This run uses the ASAP7 PDK with modified .lib files. The gates' delay, capacitance and power values were changed, so the results differ from those of the original ASAP7. The other PDK files (.lef, .gds, wire RC) are unchanged.

## config.mk

```make
export PLATFORM = asap7
export DESIGN_NAME = reg_scoreboard
export DESIGN_NICKNAME = d
export VERILOG_FILES = /design/src/rtl/reg_scoreboard_pkg.sv /design/src/rtl/sb_counter.sv /design/src/rtl/reg_scoreboard.sv
export SDC_FILE = /design/constraint.sdc
export NUM_CORES = 1
export LEC_CHECK = 0
export BUFFER_PORTS_ARGS = -buffer_cell BUFx3_ASAP7_75t_R
export CORE_AREA = 1.2 1.2 13.8 26.4
export CORNER = WC
export CTS_BUF_LIST = BUFx16f_ASAP7_75t_R
export DETAILED_ROUTE_END_ITERATION = 7
export DIE_AREA = 0 0 15 27.6
export PLACE_DENSITY = 0.78
export SETUP_SLACK_MARGIN = 2.0
export SKIP_CTS_REPAIR_TIMING = 1
export SLEW_MARGIN = 20
export SYNTH_ARGS = -nofsm -noshare
export SYNTH_HDL_FRONTEND = slang
export SYNTH_HIERARCHICAL = 1
export SYNTH_MINIMUM_KEEP_SIZE = 0
export SYNTH_SLANG_ARGS = --single-unit
export WC_NLDM_LIB_FILES = /design/modified/asap7sc7p5t_AO_RVT_SS_nldm_211120.lib /design/modified/asap7sc7p5t_INVBUF_RVT_SS_nldm_220122.lib /design/modified/asap7sc7p5t_OA_RVT_SS_nldm_211120.lib /design/modified/asap7sc7p5t_SIMPLE_RVT_SS_nldm_211120.lib /design/modified/asap7sc7p5t_SEQ_RVT_SS_nldm_220123.lib
```

## constraint.sdc

```tcl
# times in ps, capacitances in fF
create_clock -name clk -period 1430 [get_ports clk]
set_input_delay 0 -clock clk [delete_from_list [all_inputs] [get_ports clk]]
set_output_delay 0 -clock clk [all_outputs]
set_load 0.5 [all_outputs]
```

## src/rtl/reg_scoreboard_pkg.sv

```systemverilog
// Shared definitions for the register scoreboard: sizing defaults,
// register index type and the issue-type codes that classify long ops.
package reg_scoreboard_pkg;

   localparam int NREG_DEF  = 32;
   localparam int CNT_W_DEF = 2;
   localparam int REG_IDX_W = 5;

   typedef logic [REG_IDX_W-1:0] reg_idx_t;

   typedef enum logic [2:0] {
      ITYPE_ALU = 3'd0,
      ITYPE_BR  = 3'd1,
      ITYPE_MUL = 3'd2,
      ITYPE_MEM = 3'd3,
      ITYPE_DIV = 3'd4,
      ITYPE_CSR = 3'd5
   } itype_e;

   // Upstream decode drives eu*_long from this.
   function automatic logic itype_is_long(input itype_e t);
      return (t == ITYPE_MUL) || (t == ITYPE_MEM) || (t == ITYPE_DIV);
   endfunction

endpackage

```

## src/rtl/sb_counter.sv

```systemverilog
// Per-register pending-write counter with clamp-at-zero and max flags.
// Underflow output exists only when SCOREBOARD_STATS_EN is defined.
module sb_counter
   import reg_scoreboard_pkg::*;
#(
   parameter int CNT_W = CNT_W_DEF
) (
   input  logic             clk,
   input  logic             rst,
   input  logic             clr,
   input  logic             inc0,
   input  logic             inc1,
   input  logic             dec0,
   input  logic             dec1,
   output logic [CNT_W-1:0] cnt,
   output logic             at_max,
   output logic             near_max
`ifdef SCOREBOARD_STATS_EN
   ,
   output logic             underflow
`endif
);

   localparam logic [CNT_W:0] MAX = {1'b0, {CNT_W{1'b1}}};

   logic [CNT_W:0]   up;
   logic [CNT_W:0]   dn;
   logic [CNT_W:0]   sum;
   logic [CNT_W:0]   diff;
   logic             clamp;
   logic [CNT_W-1:0] nxt;

   always_comb begin
      up    = {{CNT_W{1'b0}}, inc0} + {{CNT_W{1'b0}}, inc1};
      dn    = {{CNT_W{1'b0}}, dec0} + {{CNT_W{1'b0}}, dec1};
      sum   = {1'b0, cnt} + up;
      clamp = (sum < dn);
      diff  = sum - dn;
      nxt   = cnt;
      if (clr)
         nxt = '0;
      else if (clamp)
         nxt = '0;
      else if (diff > MAX)
         nxt = MAX[CNT_W-1:0];
      else
         nxt = diff[CNT_W-1:0];
   end

   always_ff @(posedge clk or posedge rst) begin
      if (rst)
         cnt <= '0;
      else
         cnt <= nxt;
   end

   assign at_max   = ({1'b0, cnt} == MAX);
   assign near_max = ({1'b0, cnt} >= (MAX - 1'b1));

`ifdef SCOREBOARD_STATS_EN
   assign underflow = !clr && clamp;
`endif

endmodule

```

## src/rtl/reg_scoreboard.sv

```systemverilog
// Pending-write scoreboard for the dual-issue rf stage; raises sb_stall on
// RAW hazards and counter-full. SCOREBOARD_STATS_EN adds stall/underflow stats.
module reg_scoreboard
   import reg_scoreboard_pkg::*;
#(
   parameter int NREG  = NREG_DEF,
   parameter int CNT_W = CNT_W_DEF
) (
   input  logic            clk,
   input  logic            rst,
   input  logic            flush,
   input  logic            eu0_en,
   input  logic [4:0]      eu0_rj,
   input  logic [4:0]      eu0_rk,
   input  logic [4:0]      eu0_rd,
   input  logic            eu0_long,
   input  logic            eu1_en,
   input  logic [4:0]      eu1_rj,
   input  logic [4:0]      eu1_rk,
   input  logic [4:0]      eu1_rd,
   input  logic            eu1_long,
   input  logic            ext_stall,
   input  logic            wb0_en,
   input  logic [4:0]      wb0_rd,
   input  logic            wb1_en,
   input  logic [4:0]      wb1_rd,
   output logic            sb_stall,
   output logic [NREG-1:0] busy_vec
`ifdef SCOREBOARD_STATS_EN
   ,
   output logic [31:0]     stall_cycles,
   output logic            sb_underflow
`endif
);

   logic [NREG-1:0][CNT_W-1:0] cnt;
   logic [NREG-1:0]            at_max;
   logic [NREG-1:0]            near_max;

   logic wr0;
   logic wr1;
   logic pair;
   logic raw0;
   logic raw1;
   logic full0;
   logic full1;
   logic fire;
   logic wbv0;
   logic wbv1;

   // A slot writes only when it is a valid long op with a real rd.
   assign wr0  = eu0_en && eu0_long && (eu0_rd != '0);
   assign wr1  = eu1_en && eu1_long && (eu1_rd != '0);
   assign pair = wr0 && wr1 && (eu0_rd == eu1_rd);
   assign wbv0 = wb0_en && (wb0_rd != '0);
   assign wbv1 = wb1_en && (wb1_rd != '0);

   assign raw0 = eu0_en && (busy_vec[eu0_rj] || busy_vec[eu0_rk]);
   assign raw1 = eu1_en && (busy_vec[eu1_rj] || busy_vec[eu1_rk]);

   // Both slots hitting one rd add two, so they need one more free slot.
   assign full0 = wr0 && (pair ? near_max[eu0_rd] : at_max[eu0_rd]);
   assign full1 = wr1 && (pair ? near_max[eu1_rd] : at_max[eu1_rd]);

   assign sb_stall = raw0 || raw1 || full0 || full1;

   assign fire = (eu0_en || eu1_en) && !sb_stall && !ext_stall && !flush;

   assign cnt[0]      = '0;
   assign at_max[0]   = 1'b0;
   assign near_max[0] = 1'b0;

`ifdef SCOREBOARD_STATS_EN
   logic [NREG-1:1] uf;
`endif

   for (genvar i = 1; i < NREG; i++) begin : g_cnt
      sb_counter #(
         .CNT_W(CNT_W)
      ) u_cnt (
         .clk      (clk),
         .rst      (rst),
         .clr      (flush),
         .inc0     (fire && wr0 && (eu0_rd == reg_idx_t'(i))),
         .inc1     (fire && wr1 && (eu1_rd == reg_idx_t'(i))),
         .dec0     (wbv0 && (wb0_rd == reg_idx_t'(i))),
         .dec1     (wbv1 && (wb1_rd == reg_idx_t'(i))),
         .cnt      (cnt[i]),
         .at_max   (at_max[i]),
         .near_max (near_max[i])
`ifdef SCOREBOARD_STATS_EN
         ,
         .underflow(uf[i])
`endif
      );
   end

   always_comb begin
      busy_vec = '0;
      for (int i = 1; i < NREG; i++)
         busy_vec[i] = (cnt[i] != '0);
   end

`ifdef SCOREBOARD_STATS_EN
   logic stall_ev;

   assign stall_ev = sb_stall && (eu0_en || eu1_en) && !flush;

   always_ff @(posedge clk or posedge rst) begin
      if (rst)
         stall_cycles <= '0;
      else if (stall_ev && (stall_cycles != '1))
         stall_cycles <= stall_cycles + 32'd1;
   end

   always_ff @(posedge clk or posedge rst) begin
      if (rst)
         sb_underflow <= 1'b0;
      else if (|uf)
         sb_underflow <= 1'b1;
   end
`endif

endmodule

```

## asap7_excerpts/config.mk

```make
# From asap7/config.mk (excerpt)
# A value set with ?= is a default, which the design's own settings replace.
export DONT_USE_CELLS          = *x1p*_ASAP7* *xp*_ASAP7*
export DONT_USE_CELLS          += SDF* ICG*
export MIN_ROUTING_LAYER       ?= M2
export MIN_CLK_ROUTING_LAYER   ?= M4
export MAX_ROUTING_LAYER       ?= M7
```

## asap7_excerpts/tech.lef

```lef
# From asap7/lef/asap7_tech_1x_201209.lef (excerpt)
LAYER M1
  TYPE ROUTING ;
  DIRECTION VERTICAL ;
  PITCH 0.036 ;
  WIDTH 0.018 ;
END M1
LAYER M2
  TYPE ROUTING ;
  DIRECTION HORIZONTAL ;
  WIDTH 0.018 ;
  PITCH 0.045 0.036 ;
END M2
LAYER M3
  TYPE ROUTING ;
  DIRECTION VERTICAL ;
  PITCH 0.036 ;
  WIDTH 0.018 ;
END M3
LAYER M4
  TYPE ROUTING ;
  DIRECTION HORIZONTAL ;
  PITCH 0.048 ;
  WIDTH 0.024 ;
END M4
LAYER M5
  TYPE ROUTING ;
  DIRECTION VERTICAL ;
  PITCH 0.048 ;
  WIDTH 0.024 ;
END M5
LAYER M6
  TYPE ROUTING ;
  DIRECTION HORIZONTAL ;
  PITCH 0.064 ;
  WIDTH 0.032 ;
END M6
LAYER M7
  TYPE ROUTING ;
  DIRECTION VERTICAL ;
  PITCH 0.064 ;
  WIDTH 0.032 ;
  TYPE ROUTING ;
  DIRECTION VERTICAL ;
END M7
# From asap7/lef/asap7sc7p5t_28_R_1x_220121a.lef (excerpt)
SITE asap7sc7p5t
  CLASS CORE ;
  SIZE 0.054 BY 0.270 ;
END asap7sc7p5t
```

## asap7_excerpts/setRC.tcl

```tcl
# From asap7/setRC.tcl (excerpt)
# Resistance in kohm and capacitance in fF, per um of wire. Final timing uses extracted values instead.
set_layer_rc -layer M2 -resistance 4.62311E-02 -capacitance 1.84542E-01
set_layer_rc -layer M3 -resistance 3.63251E-02 -capacitance 1.53955E-01
set_layer_rc -layer M4 -resistance 2.03083E-02 -capacitance 1.89434E-01
set_layer_rc -layer M5 -resistance 1.93005E-02 -capacitance 1.71593E-01
set_layer_rc -layer M6 -resistance 1.18619E-02 -capacitance 1.76146E-01
set_layer_rc -layer M7 -resistance 1.25311E-02 -capacitance 1.47030E-01
set_wire_rc -signal -resistance 3.23151E-02 -capacitance 1.73323E-01
set_wire_rc -clock -resistance 5.13971E-02 -capacitance 1.44549E-01
```

## asap7_excerpts/modified/cells.lib

```liberty
/* modified .lib: these are not the original PDK's values */
/* An excerpt, not the whole library; the values are the modified ones that the flow read. It holds,
   for a selection of cell families, the type with the most instances after synthesis of the first
   run. It also covers part of the worst setup path after synthesis of the first run. Some of that
   path's arcs have their delay table, with only the index points near the path's slews and loads.
   Where several tables fit an arc's edges, the slowest sets its delay; tables that set no delay on
   this path are left out. Further tables are examples, with their first few index points only. All
   files have the units and conditions of the first. Everything else is left out. */
/* /design/modified/asap7sc7p5t_AO_RVT_SS_nldm_211120.lib (modified) */
library (asap7sc7p5t_AO_RVT_SS_nldm_211120) {
  delay_model : table_lookup;
  capacitive_load_unit (1,ff);
  leakage_power_unit : "1pW";
  time_unit : "1ps";
  voltage_unit : "1V";
  nom_voltage : 0.63;
  lu_table_template (delay_template_7x7_x1) {
    variable_1 : input_net_transition;
    variable_2 : total_output_net_capacitance;
  }
  cell (AO211x2_ASAP7_75t_R) {
    area : 0.23328;
    pin (Y) {
      direction : output;
      function : "(A1 * A2) + (B) + (C)";
      max_capacitance : 92.16;
      timing () {
        related_pin : "A1";
        timing_sense : positive_unate;
        timing_type : combinational;
        cell_fall (delay_template_7x7_x1) {
          index_1 ("5, 10, 20");
          index_2 ("1.44, 2.88, 5.76");
          values ( \
            "25.6473, 29.389, 35.5242", \
            "26.5573, 30.2997, 36.4229", \
            "27.9947, 31.737, 37.8596" \
          );
        }
      }
    }
    pin (A1) {
      direction : input;
      capacitance : 0.860415;
    }
    pin (A2) {
      direction : input;
      capacitance : 0.809858;
    }
    pin (B) {
      direction : input;
      capacitance : 0.783362;
    }
    pin (C) {
      direction : input;
      capacitance : 0.823884;
    }
  }
  cell (AO21x1_ASAP7_75t_R) {
    area : 0.08748;
    leakage_power () {
      value : 2169.98;
    }
    pin (Y) {
      direction : output;
      function : "(A1 * A2) + (B)";
      max_capacitance : 46.08;
    }
    pin (A1) {
      direction : input;
      capacitance : 0.524796;
    }
    pin (A2) {
      direction : input;
      capacitance : 0.538817;
    }
    pin (B) {
      direction : input;
      capacitance : 0.539724;
    }
  }
}
/* /design/modified/asap7sc7p5t_INVBUF_RVT_SS_nldm_220122.lib (modified) */
library (asap7sc7p5t_INVBUF_RVT_SS_nldm_211120) {
  lu_table_template (delay_template_7x7_x1) {
    variable_1 : input_net_transition;
    variable_2 : total_output_net_capacitance;
  }
  power_lut_template (power_template_7x7_x1) {
    variable_1 : input_transition_time;
    variable_2 : total_output_net_capacitance;
  }
  cell (BUFx2_ASAP7_75t_R) {
    area : 0.0729;
    leakage_power () {
      value : 2300.8;
    }
    pin (Y) {
      direction : output;
      function : "A";
      max_capacitance : 92.16;
      timing () {
        related_pin : "A";
        timing_sense : positive_unate;
        timing_type : combinational;
        cell_fall (delay_template_7x7_x1) {
          index_1 ("10, 20, 40");
          index_2 ("1.44, 2.88, 5.76");
          values ( \
            "19.0724, 22.0834, 27.2254", \
            "21.423, 24.4445, 29.5797", \
            "25.993, 29.0196, 34.1343" \
          );
        }
      }
      internal_power () {
        related_pin : "A";
        rise_power (power_template_7x7_x1) {
          index_1 ("5, 10");
          index_2 ("1.44, 2.88, 5.76");
          values ( \
            "0.0807911, 0.0844709, 0.0873507", \
            "0.0796742, 0.0832307, 0.0861412" \
          );
        }
      }
    }
    pin (A) {
      direction : input;
      capacitance : 0.501435;
    }
  }
  cell (INVx1_ASAP7_75t_R) {
    area : 0.04374;
    leakage_power () {
      value : 1011.24;
    }
    pin (Y) {
      direction : output;
      function : "!A";
      max_capacitance : 46.08;
      timing () {
        related_pin : "A";
        timing_sense : negative_unate;
        timing_type : combinational;
        cell_fall (delay_template_7x7_x1) {
          index_1 ("10, 20, 40, 80");
          index_2 ("0.72, 1.44, 2.88, 5.76");
          values ( \
            "6.52503, 8.75875, 13.3324, 22.3659", \
            "8.65885, 11.2211, 15.7682, 24.8425", \
            "11.6759, 15.2968, 20.7507, 29.8171", \
            "15.746, 20.9657, 28.6181, 39.8736" \
          );
        }
      }
    }
    pin (A) {
      direction : input;
      capacitance : 0.480376;
    }
  }
}
/* /design/modified/asap7sc7p5t_OA_RVT_SS_nldm_211120.lib (modified) */
library (asap7sc7p5t_OA_RVT_SS_nldm_211120) {
  lu_table_template (delay_template_7x7_x1) {
    variable_1 : input_net_transition;
    variable_2 : total_output_net_capacitance;
  }
  cell (OA211x2_ASAP7_75t_R) {
    area : 0.11664;
    leakage_power () {
      value : 1705.99;
    }
    pin (Y) {
      direction : output;
      function : "(A1 * B * C) + (A2 * B * C)";
      max_capacitance : 92.16;
    }
    pin (A1) {
      direction : input;
      capacitance : 0.325813;
    }
    pin (A2) {
      direction : input;
      capacitance : 0.34661;
    }
    pin (B) {
      direction : input;
      capacitance : 0.262758;
    }
    pin (C) {
      direction : input;
      capacitance : 0.270112;
    }
  }
  cell (OAI21x1_ASAP7_75t_R) {
    area : 0.11664;
    pin (Y) {
      direction : output;
      function : "(!A1 * !A2) + (!B)";
      max_capacitance : 46.08;
      timing () {
        related_pin : "A2";
        timing_sense : negative_unate;
        timing_type : combinational;
        cell_rise (delay_template_7x7_x1) {
          index_1 ("5, 10");
          index_2 ("0.72, 1.44");
          values ( \
            "12.9151, 16.8882", \
            "14.081, 18.0562" \
          );
        }
      }
    }
    pin (A1) {
      direction : input;
      capacitance : 0.740333;
    }
    pin (A2) {
      direction : input;
      capacitance : 0.629544;
    }
    pin (B) {
      direction : input;
      capacitance : 0.840643;
    }
  }
}
/* /design/modified/asap7sc7p5t_SIMPLE_RVT_SS_nldm_211120.lib (modified) */
library (asap7sc7p5t_SIMPLE_RVT_SS_nldm_211120) {
  lu_table_template (delay_template_7x7_x1) {
    variable_1 : input_net_transition;
    variable_2 : total_output_net_capacitance;
  }
  power_lut_template (power_template_7x7_x1) {
    variable_1 : input_transition_time;
    variable_2 : total_output_net_capacitance;
  }
  cell (AND4x1_ASAP7_75t_R) {
    area : 0.10206;
    leakage_power () {
      value : 1909.09;
    }
    pin (Y) {
      direction : output;
      function : "(A * B * C * D)";
      max_capacitance : 46.08;
      internal_power () {
        related_pin : "D";
        rise_power (power_template_7x7_x1) {
          index_1 ("5, 10");
          index_2 ("0.72, 1.44, 2.88");
          values ( \
            "0.0778326, 0.0799867, 0.0827905", \
            "0.0760769, 0.0780281, 0.0808785" \
          );
        }
      }
    }
    pin (A) {
      direction : input;
      capacitance : 0.459041;
    }
    pin (B) {
      direction : input;
      capacitance : 0.424081;
    }
    pin (C) {
      direction : input;
      capacitance : 0.421066;
    }
    pin (D) {
      direction : input;
      capacitance : 0.436979;
    }
  }
  cell (AND5x2_ASAP7_75t_R) {
    area : 0.2916;
    pin (Y) {
      direction : output;
      function : "(A * B * C * D * E)";
      max_capacitance : 368.64;
      timing () {
        related_pin : "C";
        timing_sense : positive_unate;
        timing_type : combinational;
        cell_rise (delay_template_7x7_x1) {
          index_1 ("20, 40, 80");
          index_2 ("5.76, 11.52, 23.04");
          values ( \
            "47.1229, 60.1599, 84.0924", \
            "49.8142, 62.8332, 86.7863", \
            "54.5997, 67.667, 91.6215" \
          );
        }
      }
    }
    pin (A) {
      direction : input;
      capacitance : 0.772576;
    }
    pin (B) {
      direction : input;
      capacitance : 0.734635;
    }
    pin (C) {
      direction : input;
      capacitance : 0.757221;
    }
    pin (D) {
      direction : input;
      capacitance : 0.732048;
    }
    pin (E) {
      direction : input;
      capacitance : 0.720498;
    }
  }
  cell (FAx1_ASAP7_75t_R) {
    area : 0.20412;
    leakage_power () {
      value : 3879.99;
    }
    pin (CON) {
      direction : output;
      function : "(!A * !B) + (!A * !CI) + (!B * !CI)";
      max_capacitance : 46.08;
      timing () {
        related_pin : "B";
        timing_sense : negative_unate;
        timing_type : combinational;
        when : "(!A * CI)";
        cell_rise (delay_template_7x7_x1) {
          index_1 ("10, 20, 40");
          index_2 ("0.72, 1.44, 2.88");
          values ( \
            "20.2277, 26.1074, 37.6287", \
            "21.868, 27.8024, 39.5451", \
            "25.5867, 31.5175, 43.096" \
          );
        }
      }
    }
    pin (SN) {
      direction : output;
      function : "(A * B * !CI) + (A * !B * CI) + (!A * B * CI) + (!A * !B * !CI)";
      max_capacitance : 46.08;
    }
    pin (A) {
      direction : input;
      capacitance : 1.31151;
    }
    pin (B) {
      direction : input;
      capacitance : 1.43502;
    }
    pin (CI) {
      direction : input;
      capacitance : 1.08896;
    }
  }
  cell (NAND2x1_ASAP7_75t_R) {
    area : 0.08748;
    leakage_power () {
      value : 1152.49;
    }
    pin (Y) {
      direction : output;
      function : "(!A) + (!B)";
      max_capacitance : 46.08;
      timing () {
        related_pin : "A";
        timing_sense : negative_unate;
        timing_type : combinational;
        cell_rise (delay_template_7x7_x1) {
          index_1 ("5, 10");
          index_2 ("0.72, 1.44, 2.88");
          values ( \
            "9.81253, 12.9239, 19.0157", \
            "10.8904, 14.0285, 20.1455" \
          );
        }
      }
    }
    pin (A) {
      direction : input;
      capacitance : 0.906401;
    }
    pin (B) {
      direction : input;
      capacitance : 0.905955;
    }
  }
  cell (NOR2x1_ASAP7_75t_R) {
    area : 0.08748;
    leakage_power () {
      value : 1528.36;
    }
    pin (Y) {
      direction : output;
      function : "(!A * !B)";
      max_capacitance : 46.08;
      timing () {
        related_pin : "A";
        timing_sense : negative_unate;
        timing_type : combinational;
        cell_rise (delay_template_7x7_x1) {
          index_1 ("5, 10, 20");
          index_2 ("0.72, 1.44");
          values ( \
            "13.108, 17.4791", \
            "14.6422, 19.0457", \
            "17.2981, 21.7345" \
          );
        }
      }
    }
    pin (A) {
      direction : input;
      capacitance : 0.883793;
    }
    pin (B) {
      direction : input;
      capacitance : 0.898315;
    }
  }
  cell (OR3x1_ASAP7_75t_R) {
    area : 0.08748;
    leakage_power () {
      value : 925.34;
    }
    pin (Y) {
      direction : output;
      function : "(A) + (B) + (C)";
      max_capacitance : 46.08;
      timing () {
        related_pin : "A";
        timing_sense : positive_unate;
        timing_type : combinational;
        cell_rise (delay_template_7x7_x1) {
          index_1 ("10, 20");
          index_2 ("0.72, 1.44, 2.88");
          values ( \
            "16.7968, 20.7175, 28.2289", \
            "19.5811, 23.481, 30.907" \
          );
        }
      }
    }
    pin (A) {
      direction : input;
      capacitance : 0.411884;
    }
    pin (B) {
      direction : input;
      capacitance : 0.383177;
    }
    pin (C) {
      direction : input;
      capacitance : 0.383568;
    }
  }
  cell (TIEHIx1_ASAP7_75t_R) {
    area : 0.04374;
    leakage_power () {
      value : 1.04952;
    }
    pin (H) {
      direction : output;
      function : "1";
    }
  }
  cell (XNOR2x1_ASAP7_75t_R) {
    area : 0.17496;
    leakage_power () {
      value : 2426.25;
    }
    pin (Y) {
      direction : output;
      function : "(A * B) + (!A * !B)";
      max_capacitance : 46.08;
      timing () {
        related_pin : "A";
        timing_sense : positive_unate;
        timing_type : combinational;
        when : "B";
        cell_rise (delay_template_7x7_x1) {
          index_1 ("5, 10");
          index_2 ("0.72, 1.44");
          values ( \
            "18.0967, 20.2772", \
            "19.0166, 21.1465" \
          );
        }
      }
    }
    pin (A) {
      direction : input;
      capacitance : 1.44882;
    }
    pin (B) {
      direction : input;
      capacitance : 1.458;
    }
  }
}
/* /design/modified/asap7sc7p5t_SEQ_RVT_SS_nldm_220123.lib (modified) */
library (asap7sc7p5t_SEQ_RVT_SS_nldm_220123) {
  lu_table_template (delay_template_7x7) {
    variable_1 : input_net_transition;
    variable_2 : total_output_net_capacitance;
  }
  power_lut_template (passive_power_template_7x1) {
    variable_1 : input_transition_time;
  }
  cell (DFFASRHQNx1_ASAP7_75t_R) {
    area : 0.37908;
    leakage_power () {
      value : 2963.25;
    }
    pin (QN) {
      direction : output;
      function : "IQN";
      max_capacitance : 46.08;
      timing () {
        related_pin : "CLK";
        timing_sense : non_unate;
        timing_type : rising_edge;
        cell_rise (delay_template_7x7) {
          index_1 ("5, 10, 20");
          index_2 ("0.72, 1.44, 2.88");
          values ( \
            "48.2631, 53.4668, 62.0956", \
            "49.442, 54.6551, 63.2814", \
            "51.8217, 57.0398, 65.6672" \
          );
        }
      }
    }
    pin (CLK) {
      direction : input;
      capacitance : 0.325487;
      internal_power () {
        when : "(!D * !RESETN * !SETN * !QN)";
        rise_power (passive_power_template_7x1) {
          index_1 ("5, 10");
          values ( \
            "0.210145, 0.208589" \
          );
        }
      }
    }
    pin (D) {
      direction : input;
      capacitance : 0.395858;
    }
    pin (RESETN) {
      direction : input;
      capacitance : 0.528019;
    }
    pin (SETN) {
      direction : input;
      capacitance : 0.769807;
    }
    ff (IQN,IQNN) {
      clear : "!SETN";
      clocked_on : "CLK";
      next_state : "!D";
      preset : "!RESETN";
    }
  }
}
```

(results with the modified .lib)
# Word level (Yosys, flattened, before mapping)
# Cells that the tools add are included.
# totals
romBits	0
n_memories	0
latch_bits	0
word_cells	706
ramBits	0
output_inout_bits	33
reg_bits	62
input_bits	50
# op_classes
shifts	0
mux	111
bitwise	0
add_sub_neg	124
order_cmp	99
n_mul	0
n_eq_ne	156
div_mod_pow	0
n_reduce_logical	185
# ops
operator	n
$eq 5x5->1 const B	64
$mux 2	93
$eq 5x4->1 const B	32
$logic_and 1x1->1	141
$add 1x1->2	62
$add 2x3->3	31
$gt 3x2->1 const B	31
$lt 3x3->1	31
$sub 3x3->3	31
$eq 5x3->1 const B	16
$eq 2x2->1 const B	31
$ge 2x2->1 const B	31
$reduce_bool 2->1	31
$bmux 1 s5	8
$eq 5x2->1 const B	8
$lt 5x6->1 const B	6
$eq 5x1->1 const B	4
$reduce_bool 5->1	4
$mux 1	10
$logic_or 1x1->1	6
$eq 5x5->1	1
$logic_not 1->1	3

# Longest topological paths before layout
# Gate-level depths: netlist of the first run.
# depth
depth_word	21
ltp_mapped	22
ltp_nobuf	16

# By module
# The synthesis of the first run kept the hierarchy.
# by_module_without_submodules
mod	seq_area_each_um2	cells_each	area_each_um2	instances
sb_counter	0.758	28	3.208	31
reg_scoreboard	0.000	771	70.174	1

# Worst setup path before layout of the first run
# OpenSTA, ideal clock, no wires.
# synth_timing
path_type	reg2reg
from	register g_cnt[5].u_cnt.cnt[1]
to	register g_cnt[12].u_cnt.cnt[0]
arrival_time_ps	605.3
path_stages_with_launch	22
required_time_ps	1409.8
synth_period_minus_slack_ps	625.5
n_path_buf	5
setup_time_ps	20.2
setup_slack_ps	804.5
path_cell_list	DFFASRHQNx1 INVx1 BUFx2 OR2x2 BUFx3 OA211x2 OA21x2 OR4x1 AO211x2 OAI21x1 AND4x1 BUFx3 BUFx2 AND5x2 INVx1 FAx1 INVx1 FAx1 AND4x1 OR3x1 OA21x2 BUFx6f
# synth_between
elab_cells_between_ends	46
cone_classes	add/sub (3); order compare (3); eq/ne (1); mux (21); reduce/logical (18)
# synth_rtl
element	line_no	rtl
from (decl)	sb_counter.sv:15	output logic [CNT_W-1:0] cnt,
from (signal assigned)	sb_counter.sv:54	cnt <= nxt;
$ge 2x2->1 *	sb_counter.sv:58	assign near_max = ({1'b0, cnt} >= (MAX - 1'b1));
via near_max[5]	reg_scoreboard.sv:38	logic [NREG-1:0] near_max;
$bmux 1 s5	reg_scoreboard.sv:62	assign full0 = wr0 && (pair ? near_max[eu0_rd] : at_max[eu0_rd]);
$mux 1 (not written as such)	reg_scoreboard.sv:62	
$mux 1	reg_scoreboard.sv:62	
$logic_and 1x1->1	reg_scoreboard.sv:62	
$logic_or 1x1->1	reg_scoreboard.sv:65	assign sb_stall = raw0 || raw1 || full0 || full1;
$logic_or 1x1->1 *	reg_scoreboard.sv:65	
(+6 left out)	n/a	
$add 1x1->2 *	sb_counter.sv:34	up = {{CNT_W{1'b0}}, inc0} + {{CNT_W{1'b0}}, inc1};
$add 2x3->3 *	sb_counter.sv:36	sum = {1'b0, cnt} + up;
$sub 3x3->3	sb_counter.sv:38	diff = sum - dn;
$gt 3x2->1	sb_counter.sv:44	else if (diff > MAX)
$mux 2	sb_counter.sv:44	
$mux 2 *	sb_counter.sv:42	else if (clamp)
$mux 2 *	sb_counter.sv:40	if (clr)
via g_cnt[12].u_cnt.nxt[0]	sb_counter.sv:31	logic [CNT_W-1:0] nxt;
to (signal assigned)	sb_counter.sv:54	
to (decl)	sb_counter.sv:15	
# Mark *: on every way through the listed nets, which the timed path passes. The rest lies on a longest branch. The select of a mux whose other input is x is not followed.

# Final worst setup path of the first run
# layout_timing
from	register g_cnt[4].u_cnt.cnt[1]
to	register g_cnt[5].u_cnt.cnt[0]
# layout_between
elab_cells_between_ends	46
cone_classes	add/sub (3); order compare (3); eq/ne (1); mux (21); reduce/logical (18)
# layout_rtl
element	line_no
from (decl)	sb_counter.sv:15
from (signal assigned)	sb_counter.sv:54
$ge 2x2->1 *	sb_counter.sv:58
via near_max[4]	reg_scoreboard.sv:38
$bmux 1 s5	reg_scoreboard.sv:62
$mux 1 (not written as such)	reg_scoreboard.sv:62
$mux 1	reg_scoreboard.sv:62
$logic_and 1x1->1	reg_scoreboard.sv:62
$logic_or 1x1->1	reg_scoreboard.sv:65
$logic_or 1x1->1 *	reg_scoreboard.sv:65
(+4 left out)	n/a
$logic_and 1x1->1, on equally long branches (2 in series)	reg_scoreboard.sv:84, reg_scoreboard.sv:85
$add 1x1->2 *	sb_counter.sv:34
$add 2x3->3 *	sb_counter.sv:36
$sub 3x3->3	sb_counter.sv:38
$gt 3x2->1	sb_counter.sv:44
$mux 2	sb_counter.sv:44
$mux 2 *	sb_counter.sv:42
$mux 2 *	sb_counter.sv:40
# Marks and branches as above.

# Use of the excerpt's cells after synthesis of the first run
# synth_cell_usage
cell	n	total_area_um2
INVx1	283	12.378
BUFx2	189	13.778
AND4x1	148	15.105
OR3x1	143	12.510
OA211x2	82	9.564
DFFASRHQNx1	62	23.503
FAx1	62	12.655
AO21x1	48	4.199
NOR2x1	45	3.937
NAND2x1	42	3.674
OAI21x1	36	4.199
XNOR2x1	31	5.424
TIEHIx1	31	1.356
AND5x2	9	2.624
AO211x2	1	0.233
types not in the excerpt (21)	427	44.469
total	1639	169.609

# Cell delays on the worst setup path before layout of the first run
# OpenSTA, ideal clock, no wires.
# synth_launch
path_type	reg2reg
launch_clk_at_ps	0.0
# synth_path_arcs
cell	arc	edges	input_slew_ps	fanout	load_cap_fF	cell_delay_ps
DFFASRHQNx1	CLK->QN	rise->rise	0.0	3	2.69	59.8
INVx1	A->Y	rise->fall	38.1	4	1.90	16.6
BUFx2	A->Y	fall->fall	18.0	1	0.36	18.7
OR2x2	B->Y	fall->fall	6.4	1	0.58	25.6
BUFx3	A->Y	fall->fall	10.7	5	2.21	18.5
OA211x2	A2->Y	fall->fall	9.8	1	0.39	39.1
OA21x2	A2->Y	fall->fall	16.5	1	0.38	30.4
OR4x1	B->Y	fall->fall	10.9	1	0.86	44.7
AO211x2	A1->Y	fall->fall	19.1	1	0.63	25.8
OAI21x1	A2->Y	fall->rise	9.0	1	0.44	12.3
AND4x1	D->Y	rise->rise	15.9	1	0.58	28.0
BUFx3	A->Y	rise->rise	13.3	9	4.28	20.6
BUFx2	A->Y	rise->rise	17.3	10	7.72	32.6
AND5x2	C->Y	rise->rise	39.0	1	0.48	37.7
INVx1	A->Y	rise->fall	12.2	1	1.44	9.3
FAx1	B->CON	fall->rise	11.3	3	1.33	25.4
INVx1	A->Y	rise->fall	44.6	1	1.44	15.9
FAx1	B->SN	fall->rise	16.5	4	2.02	55.5
AND4x1	C->Y	rise->rise	69.5	1	0.41	32.7
OR3x1	A->Y	rise->rise	12.5	1	0.38	15.7
OA21x2	B->Y	rise->rise	9.0	1	1.11	26.8
BUFx6f	A->Y	rise->rise	14.9	1	0.40	13.6
# synth_path_end
arrival_time_ps	605.3
required_time_ps	1409.8
setup_slack_ps	804.5

(results with the modified .lib)
==> flow_metrics.py, run 1 <==
metrics = {
    "final_layout": {
        "drive_gt1_share_pct": 24.50,
        "top_regs": "g_cnt.u_cnt/cnt: 62 flops",
        "layoutNonFillerInstCount": 1731,
        "area_delta_synth_final_pct": -0.6875,
        "antennaDiodeCount": 0,
        "largest_register_ffs": 62,
        "regMostFlops": "g_cnt.u_cnt/cnt",
        "nets": 1654,
    },
    "critical_path": {
        "critPathLaunchType": "flip-flop",
        "max_stage_delay_ps": 103,
        "cp_cell_sequence": "INVx1, OR3x1, OA211x2, OA21x2, OR4x1, AND3x1, OR3x1, OAI21x1, BUFx2, AND5x1, INVx1, FAx1, INVx1, FAx1, AND4x1, OR3x1, OA21x2",
        "cp_slowest_cell": "BUFx2",
        "ff2ff_setup_slack_ps": 712,
        "critPathCaptureType": "flip-flop",
        "critPathKind": "reg2reg",
        "crit_required_ps": 1451,
        "crit_fanout": 63,
        "rr_worst_depth": 17,
        "cp.arrival_ps": 739,
    },
    "die": {
        "placeableCoreArea_um2": 311.2,
        "die_h_um": 27.60,
        "die-area_um2": 414.0,
        "fp.dieW_um": 15,
        "ios": 83,
        "initial_core_util_pct": 54.50,
        "row_count": 92,
    },
    "logic_synthesis": {
        "ys_seq_area_share_pct": 13.86,
        "post-synth-top-count-cell": "INVx1",
        "yosysUniqueCellTypes": 36,
        "ys_top_cells_by_area": "DFFASRHQNx1, AND4x1, BUFx2",
        "ys_ff_latch": 62,
        "synth_top_area_share_pct": 13.86,
        "async_flop_share_pct": 100.0,
        "synth_area_um2": 169.6,
        "synthTopCellsByCount": "INVx1, BUFx2, AND4x1",
        "netlist_instances": 1639,
        "synth_ff_type": "DFFASRHQNx1",
        "syn_avg_cell_area_um2": 0.1035,
        "synth_area_leader_cell": "DFFASRHQNx1",
        "yosysWarnings": 63,
    },
    "routing": {
        "post_drt_wl_per_cell_um": 2.685,
        "drt_pass1_iterations": 4,
        "wl_um": 4647,
        "vias": 14320,
        "drc": 0,
        "viasPerCell": 8.273,
        "detail-route-antenna-nets": 0,
        "first_iter_violations": 452,
    },
    "timing": {
        "post-route-period-util_pct": 50.20,
        "tightest_slew_ps": 239.8,
        "maxSlewHeadroom_pct": 25.06,
        "setup_viol": 0,
        "fin_skew_ps": 4.197,
        "tns_ps": 0,
        "period_needed_ps": 717.9,
        "maxSlewViolCount": 0,
        "final-hold-violation-count": 0,
        "max_freq_ghz": 1.393,
        "rsz0062_at_grt": "false",
        "worst_slack_ps": 712.1,
    },
    "clocking": {
        "clk_pin_slew_ps": 9,
        "root_buffer": "BUFx16f",
        "clk_latency_ps": 43,
        "cts_buffers": 9,
        "tritoncts": "built",
        "cts_sinks": 62,
        "htree_levels": 3,
        "clock_path_buffers": 2,
    },
    "place": {
        "dp_hpwl_um": 3700,
        "gp_congestion": 0.6954,
        "dp_cells": 1714,
        "place.port_buffers": 81,
        "dpl_worst_slack_ps": 728.8,
    },
    "power_and_ir_drop": {
        "p_leak_nw": 2367,
        "p_per_area_nw_per_um2": 580.6,
        "ir_drop_v": 0.0004785,
    },
    "global_routing": {
        "grt_max_degree": 64,
        "grt_pass1_wl_um": 6885,
        "overflow": 0,
        "grt_usage_pct": 13.27,
        "grt_pass1_vias": 13180,
    },
    "hold_path": {
        "hp-class": "in2async",
    },
    "outcome": {
        "status": "finished, final reports clean",
    },
    "run": {
        "cap_violations": 0,
    },
}
## path summary, 6_finish.rpt
path | from | to
max in group asynchronous | rst | g_cnt[17].u_cnt/cnt[1]
min | rst | g_cnt[7].u_cnt/cnt[1]
min reg2reg | g_cnt[27].u_cnt/cnt[1] | g_cnt[27].u_cnt/cnt[0]
max | g_cnt[4].u_cnt/cnt[1] | g_cnt[5].u_cnt/cnt[0]
max reg2reg | g_cnt[4].u_cnt/cnt[1] | g_cnt[5].u_cnt/cnt[0]
min in group clk | flush | g_cnt[25].u_cnt/cnt[1]
## layout by cell type (no fill, tap or decap), types with 5 or more instances in the layout
cell / instances
XNOR2x2: 5
OR3x1: 143
OA21x2: 82
FAx1: 62
BUFx16f: 9
AND2x2: 64
AO21x1: 48
INVx1: 284
XNOR2x1: 31
OAI21x1: 36
OA211x2: 82
DFFASRHQNx1: 62
NOR2x1: 45
OR2x2: 32
AND3x1: 134
NOR3x1: 31
TIEHIx1: 62
OR4x1: 13
AND5x1: 13
AND5x2: 9
NAND2x1: 42
BUFx3: 81
AND4x1: 148
## area by class of cell
cell class	count	area (µm²)
inverters	283	12.38
clock inverters	7	0.4957
multi-input cells	1038	113.7
clock buffers	9	2.887
tie cells	63	2.756
well taps	184	5.365
flip-flops and latches	62	23.50
repair buffers	85	7.377
fillers	1718	142.8
## routing by layer
metal / global-route usage [%] / wire length, µm / vias to the layer above
M3: 30.61 / 2516 / 1318
M2: 23.41 / 1183 / 7712
M7: 1.037 / 46 / -
M5: 6.020 / 307 / 18
M6: 0 / 3 / 16
M1: - / - / 5023
M4: 3.380 / 590 / 233
## critical path: cells and delay by family (launching register included)
family / cells / cell delay, ps
AND/OR/NAND/NOR: 7 / 244
buffers and inverters: 4 / 161
AO/OA/AOI/OAI: 4 / 118
adder cells (fa/ha/maj): 2 / 92
flip-flops: 1 / 66
## cell families (layout without fill, tap and decap cells)
group	count (synthesis)	in the layout	synth area share (%)
XOR/XNOR	36	36	3.671
flip-flops	62	62	13.86
adder cells (fa/ha/maj)	62	62	7.462
AND/OR/NAND/NOR	678	678	39.06
other	32	63	0.8252
AO/OA/AOI/OAI	262	262	16.83
buffers and inverters	507	384	18.29
## metrics by stage
step | hold WS, ps | total power, mW | area [µm²] | utilization (%)
after floorplan | -12.75 | 0.05157 | 171.0 | -
after global placement | 34.93 | 0.05805 | 165.0 | 53.02
after detailed placement | 35.95 | 0.05838 | 165.0 | 53.02
after CTS | -10.75 | 0.09693 | 168.4 | 54.10
after global routing | 10.24 | 0.1004 | 168.4 | 54.13
final | 4.474 | 0.09779 | 168.4 | 54.13
## power breakdown
part	internal, mW	leakage, nW	switching, mW	total, mW
sequential	0.0230	83.0	0.000729	0.0238
combinational	0.0105	2200	0.0227	0.0354
clock	0.0208	87.8	0.0177	0.0386
total	0.0543	2370	0.0411	0.0978
Note: power is estimated with default switching activity, not from simulation.
==> run 2, diff against run 1 <==
Clock period 1430 ps to 750 ps, I/O delays scaled along.
(results with the modified .lib)
==> run 2 against run 1 <==
Clock-buffer cell count unchanged. Non-clock buffer count up 3. Critical path depth unchanged. Critical endpoint is now g_cnt[15].u_cnt/cnt[1]. Cell count up 0.17%. Global-route usage about the same. Sequential power up 90%. Largest cell class unchanged. Final area about the same. First-iteration DRC count down 1.3%. Largest power group unchanged. Flip-flop and latch count unchanged.
==> flow_metrics.py, run 2 (synthesis gave the netlist of run 1 again) <==
metrics = {
    "global_routing": {
        "grt_usage_pct": 13.29,
        "overflow": 0,
        "grt_max_degree": 64,
        "grt_pass1_vias": 13240,
        "grt_pass1_wl_um": 6888,
    },
    "routing": {
        "detail-route-antenna-nets": 0,
        "wl_um": 4662,
        "vias": 14280,
        "post_drt_wl_per_cell_um": 2.689,
        "drc": 0,
        "viasPerCell": 8.232,
        "first_iter_violations": 446,
        "drt_pass1_iterations": 4,
    },
    "critical_path": {
        "cp.arrival_ps": 710,
        "cp_slowest_cell": "FAx1",
        "crit_required_ps": 785,
        "critPathLaunchType": "flip-flop",
        "crit_family": "simple AND/OR/NAND/NOR gates",
        "max_stage_delay_ps": 76,
        "critPathCaptureType": "flip-flop",
        "critPathBufInv": 4,
        "ff2ff_setup_slack_ps": 74,
        "crit_fanout": 34,
        "critPathKind": "reg2reg",
        "cp_cell_sequence": "INVx1, OR3x1, OA211x2, OA21x2, OR4x1, AO211x2, OAI21x1, AND4x1, BUFx2, AND5x2, INVx1, FAx1, INVx1, FAx1, OR3x1, AND4x1, AO21x1",
        "cpMostUsedCell": "INVx1",
    },
    "final_layout": {
        "regMostFlops": "g_cnt.u_cnt/cnt",
        "num-fill-cells": 1720,
        "antennaDiodeCount": 0,
        "largest_register_ffs": 62,
        "area_delta_synth_final_pct": -0.5931,
        "nets": 1657,
        "top_regs": "g_cnt.u_cnt/cnt: 62 flops",
        "drive_gt1_share_pct": 24.52,
        "final_cell_mix": "INVx1, AND4x1, OR3x1",
        "final_common_cell": "INVx1",
    },
    "clocking": {
        "clk_latency_ps": 42,
        "cts_sinks": 62,
        "root_buffer": "BUFx16f",
        "clk_pin_slew_ps": 9,
        "clock_path_buffers": 2,
        "tritoncts": "built",
        "cts_buffers": 9,
        "htree_levels": 3,
    },
    "timing": {
        "max_freq_ghz": 1.480,
        "post-route-period-util_pct": 90.10,
        "tightest_slew_ps": 168.9,
        "final-hold-violation-count": 0,
        "fin_skew_ps": 3.758,
        "period_needed_ps": 675.7,
        "tns_ps": 0,
        "setup_viol": 0,
        "worst_slack_ps": 74.26,
        "rsz0062_at_grt": "false",
        "maxSlewViolCount": 0,
        "maxSlewHeadroom_pct": 47.20,
    },
    "run": {
        "cap_violations": 0,
    },
    "hold_path": {
        "hp-class": "in2async",
    },
    "power_and_ir_drop": {
        "p_leak_nw": 2369,
        "p_per_area_nw_per_um2": 1083,
        "power_frac_seq_pct": 24.8,
        "p_sw_share_pct": 42.17,
        "internal_power_uw": 103.3,
        "p_sw_uw": 77.03,
        "ir_drop_v": 0.0008546,
        "power_frac_comb_pct": 36.0,
        "p_clk_share_pct": 39.2,
    },
    "die": {
        "placeableCoreArea_um2": 311.2,
        "die_h_um": 27.60,
        "row_count": 92,
        "fp.dieW_um": 15,
        "ios": 83,
        "initial_core_util_pct": 54.50,
        "die-area_um2": 414.0,
    },
    "place": {
        "place.port_buffers": 81,
        "gp_congestion": 0.7021,
        "dpl_worst_slack_ps": 98.76,
        "dp_hpwl_um": 3741,
    },
    "outcome": {
        "status": "finished, final reports clean",
    },
}
[run 2: changes by cell type in the layout (fill, tap and decap cells not counted)]
cell and delta:
INVx3 +1, BUFx5 +1, INVx4 -3, INVx1 +2, BUFx2 +2
[run 2: layout make-up]
type | count | area [µm²] | share of cell area [%]
clock buffer | 9 | 2.887 | 1.712
clock inverter | 7 | 0.3937 | 0.2335
inverter | 283 | 12.38 | 7.342
multi-input combinational | 1038 | 113.7 | 67.42
sequential | 62 | 23.50 | 13.94
tap | 184 | 5.365 | 3.182
tie | 63 | 2.756 | 1.634
timing repair buffer | 88 | 7.640 | 4.531
[run 2: per-layer routing]
metal,vias up,GRT usage (%),wire length (µm)
M1,5029,-,-
M2,7700,22.78,1166
M3,1291,31.38,2567
M4,243,3.067,571
M5,6,6.531,336
M6,6,0,0
M7,-,0.4175,20
[run 2: path summary, 6_finish.rpt]
| check | from | cells past startpoint | end |
|---|---|---|---|
| worst max-delay path | g_cnt[4].u_cnt/cnt[1] | 17 | g_cnt[15].u_cnt/cnt[1] |
| worst min-delay path | rst | 3 | g_cnt[7].u_cnt/cnt[0] |
| worst max register to register | g_cnt[4].u_cnt/cnt[1] | 17 | g_cnt[15].u_cnt/cnt[1] |
| worst min register to register | g_cnt[1].u_cnt/cnt[1] | 2 | g_cnt[1].u_cnt/cnt[0] |
| max in group asynchronous | rst | 3 | g_cnt[10].u_cnt/cnt[1] |
| min in group clk | wb1_rd[3] | 6 | g_cnt[12].u_cnt/cnt[1] |
[run 2: power by group through the flow]
| stage | sequential [mW] | clock (mW) | combinational (mW) |
|---|---|---|---|
| CTS | 0.0453 | 0.0715 | 0.0640 |
| global route | 0.0454 | 0.0741 | 0.0679 |
| detailed placement | 0.0458 | 0 | 0.0639 |
| finish | 0.0453 | 0.0716 | 0.0658 |
| global placement | 0.0458 | 0 | 0.0631 |
| floorplan | 0.0456 | 0 | 0.0503 |
[run 2: per-stage QoR]
step                      total power [mW]  area, µm²  hold slack [ps]  instances  utilization [%]
after floorplan                    0.09585      171.0           -12.75       1670                -
after global placement              0.1089      165.3            35.13       1717            53.10
after detailed placement            0.1097      165.3            35.81       1717            53.10
after CTS                           0.1808      168.5           -11.00       1733            54.16
after global routing                0.1874      168.6            7.969       1734            54.18
final                               0.1827      168.6            5.614       1734            54.18
[run 2: worst register-to-register path: stages (launching register included)]
cell and delay [ps]:
DFFASRHQNx1 66, INVx1 28, OR3x1 37, OA211x2 44, OA21x2 32, OR4x1 46
AO211x2 27, OAI21x1 16, AND4x1 32, BUFx2 59, AND5x2 60, INVx1 10
FAx1 30, INVx1 18, FAx1 76, OR3x1 47, AND4x1 18, AO21x1 23
==> run 3, diff against run 2 <==
Clock period 750 ps to 840 ps, I/O delays scaled along.
(results with the modified .lib)
==> run 3 against run 2 <==
Utilization fell by 0.098 points. Clock power fell by 14%. Clock-buffer cell count did not move. Highest routed layer unchanged. Critical endpoint is now g_cnt[7].u_cnt/cnt[0].
==> flow_metrics.py, run 3 (synthesis gave the netlist of run 1 again) <==
metrics = {
    "routing": {
        "post_drt_wl_per_cell_um": 2.703,
        "wl_um": 4677,
        "wl_m2_um": 1208,
        "drc": 0,
        "drt_pass1_iterations": 4,
        "first_iter_violations": 475,
        "wl_m4_um": 535,
        "viasPerCell": 8.232,
        "vias": 14240,
        "detail-route-antenna-nets": 0,
        "route.m3.wl_um": 2582,
    },
    "final_layout": {
        "top_regs": "g_cnt.u_cnt/cnt: 62 flops",
        "nets": 1655,
        "drive_gt1_share_pct": 24.26,
        "area_delta_synth_final_pct": -0.7735,
        "antennaDiodeCount": 0,
        "largest_register_ffs": 62,
        "regMostFlops": "g_cnt.u_cnt/cnt",
        "final_cell_mix": "INVx1, AND4x1, OR3x1",
        "fin_area_um2": 168.3,
        "final_common_cell": "INVx1",
    },
    "timing": {
        "maxSlewViolCount": 0,
        "rsz0062_at_grt": "false",
        "post-route-period-util_pct": 82.00,
        "fin_skew_ps": 3.945,
        "maxSlewHeadroom_pct": 45.86,
        "max_freq_ghz": 1.452,
        "final-hold-violation-count": 0,
        "setup_viol": 0,
        "tns_ps": 0,
        "tightest_slew_ps": 173.3,
        "worst_slack_ps": 151.2,
        "period_needed_ps": 688.8,
    },
    "clocking": {
        "tritoncts": "built",
        "cts_sinks": 62,
        "clock_path_buffers": 2,
        "root_buffer": "BUFx16f",
        "clk_pin_slew_ps": 9,
        "cts_buffers": 9,
        "htree_levels": 3,
        "clk_latency_ps": 43,
    },
    "die": {
        "initial_core_util_pct": 54.50,
        "fp.dieW_um": 15,
        "ios": 83,
        "row_count": 92,
        "die_h_um": 27.60,
        "die-area_um2": 414.0,
        "placeableCoreArea_um2": 311.2,
    },
    "global_routing": {
        "grt_pass1_vias": 13340,
        "grt_usage_pct": 13.42,
        "overflow": 0,
        "grt_max_degree": 64,
        "grt_pass1_wl_um": 6956,
    },
    "run": {
        "cap_violations": 0,
    },
    "place": {
        "dp_hpwl_um": 3728,
        "dpl_worst_slack_ps": 176.3,
        "placedInstanceArea_um2": 165.1,
        "place.port_buffers": 81,
        "gp_congestion": 0.7043,
    },
    "critical_path": {
        "crit_fanout": 63,
        "r2r_start": "g_cnt[1].u_cnt/cnt[1]",
        "cp.arrival_ps": 709,
        "ff2ff_setup_slack_ps": 151,
        "critPathKind": "reg2reg",
        "critPathLaunchType": "flip-flop",
        "r2r-end": "g_cnt[7].u_cnt/cnt[0]",
        "rr_worst_depth": 17,
        "crit_required_ps": 860,
        "critPathCaptureType": "flip-flop",
    },
    "power_and_ir_drop": {
        "p_per_area_nw_per_um2": 958.8,
        "p_total_uw": 161.4,
        "ir_drop_v": 0.0007503,
        "p_leak_nw": 2363,
    },
    "outcome": {
        "status": "finished, final reports clean",
    },
    "hold_path": {
        "hp-class": "in2async",
    },
}
==> run 3: cell types whose count changed in the layout (fill, tap and decap cells not counted), sizes merged <==
cell / previous run / this run
BUF: 97 / 95
INV: 290 / 288
==> run 3: metal layers <==
metal  vias up  share of wire, %  track usage, %
M7           -              0.36          0.3636
M6           6             0.064         0.01507
M5           8               7.0           6.685
M4         213                11           2.442
M3        1307                55           31.49
M2        7684                26           23.84
M1        5023                 -               -
==> run 3: critical path, cell delays in order (launching register included) <==
cell	delay (ps)
DFFASRHQNx1	66
INVx1	29
OR3x1	38
OA211x2	44
OR3x1	41
AO33x2	44
AO31x2	23
OAI21x1	17
AND4x1	29
BUFx3	66
AND5x2	49
INVx1	10
FAx1	28
INVx1	17
FAx1	63
AND4x1	35
OR3x1	19
OA21x2	26
==> run 3: worst max path at each step <==
stage | to | start
detailed placement | g_cnt[7].u_cnt/cnt[0] | g_cnt[1].u_cnt/cnt[1]
floorplan | g_cnt[12].u_cnt/cnt[0] | g_cnt[5].u_cnt/cnt[1]
CTS | g_cnt[7].u_cnt/cnt[0] | g_cnt[1].u_cnt/cnt[1]
finish | g_cnt[7].u_cnt/cnt[0] | g_cnt[1].u_cnt/cnt[1]
global placement | g_cnt[15].u_cnt/cnt[0] | g_cnt[1].u_cnt/cnt[1]
global route | g_cnt[7].u_cnt/cnt[0] | g_cnt[1].u_cnt/cnt[1]
==> run 3: metrics by stage <==
stage / cells / hold slack (ps) / utilization (%)
after CTS: 1729 / -13.04 / 54.06
final: 1730 / 5.607 / 54.08
after floorplan: 1670 / -12.75 / -
after global routing: 1730 / 7.158 / 54.08
after detailed placement: 1715 / 34.31 / 53.05
after global placement: 1715 / 34.66 / 53.05
==> run 3: power breakdown <==
| part | switching (mW) | internal, mW | total, mW |
|---|---|---|---|
| registers | 0.00123 | 0.0392 | 0.0405 |
| logic | 0.0392 | 0.0180 | 0.0594 |
| clock network | 0.0270 | 0.0344 | 0.0615 |
| total | 0.0674 | 0.0916 | 0.161 |
==> run 3: area by class of cell <==
cell class / instances / area, µm²
Fill cell: 1731 / 142.9
Multi-Input combinational cell: 1038 / 113.7
Sequential cell: 62 / 23.50
Inverter: 283 / 12.38
Timing Repair Buffer: 86 / 7.480
Tap cell: 184 / 5.365
Clock buffer: 9 / 2.887
Tie cell: 63 / 2.756
Clock inverter: 5 / 0.2479
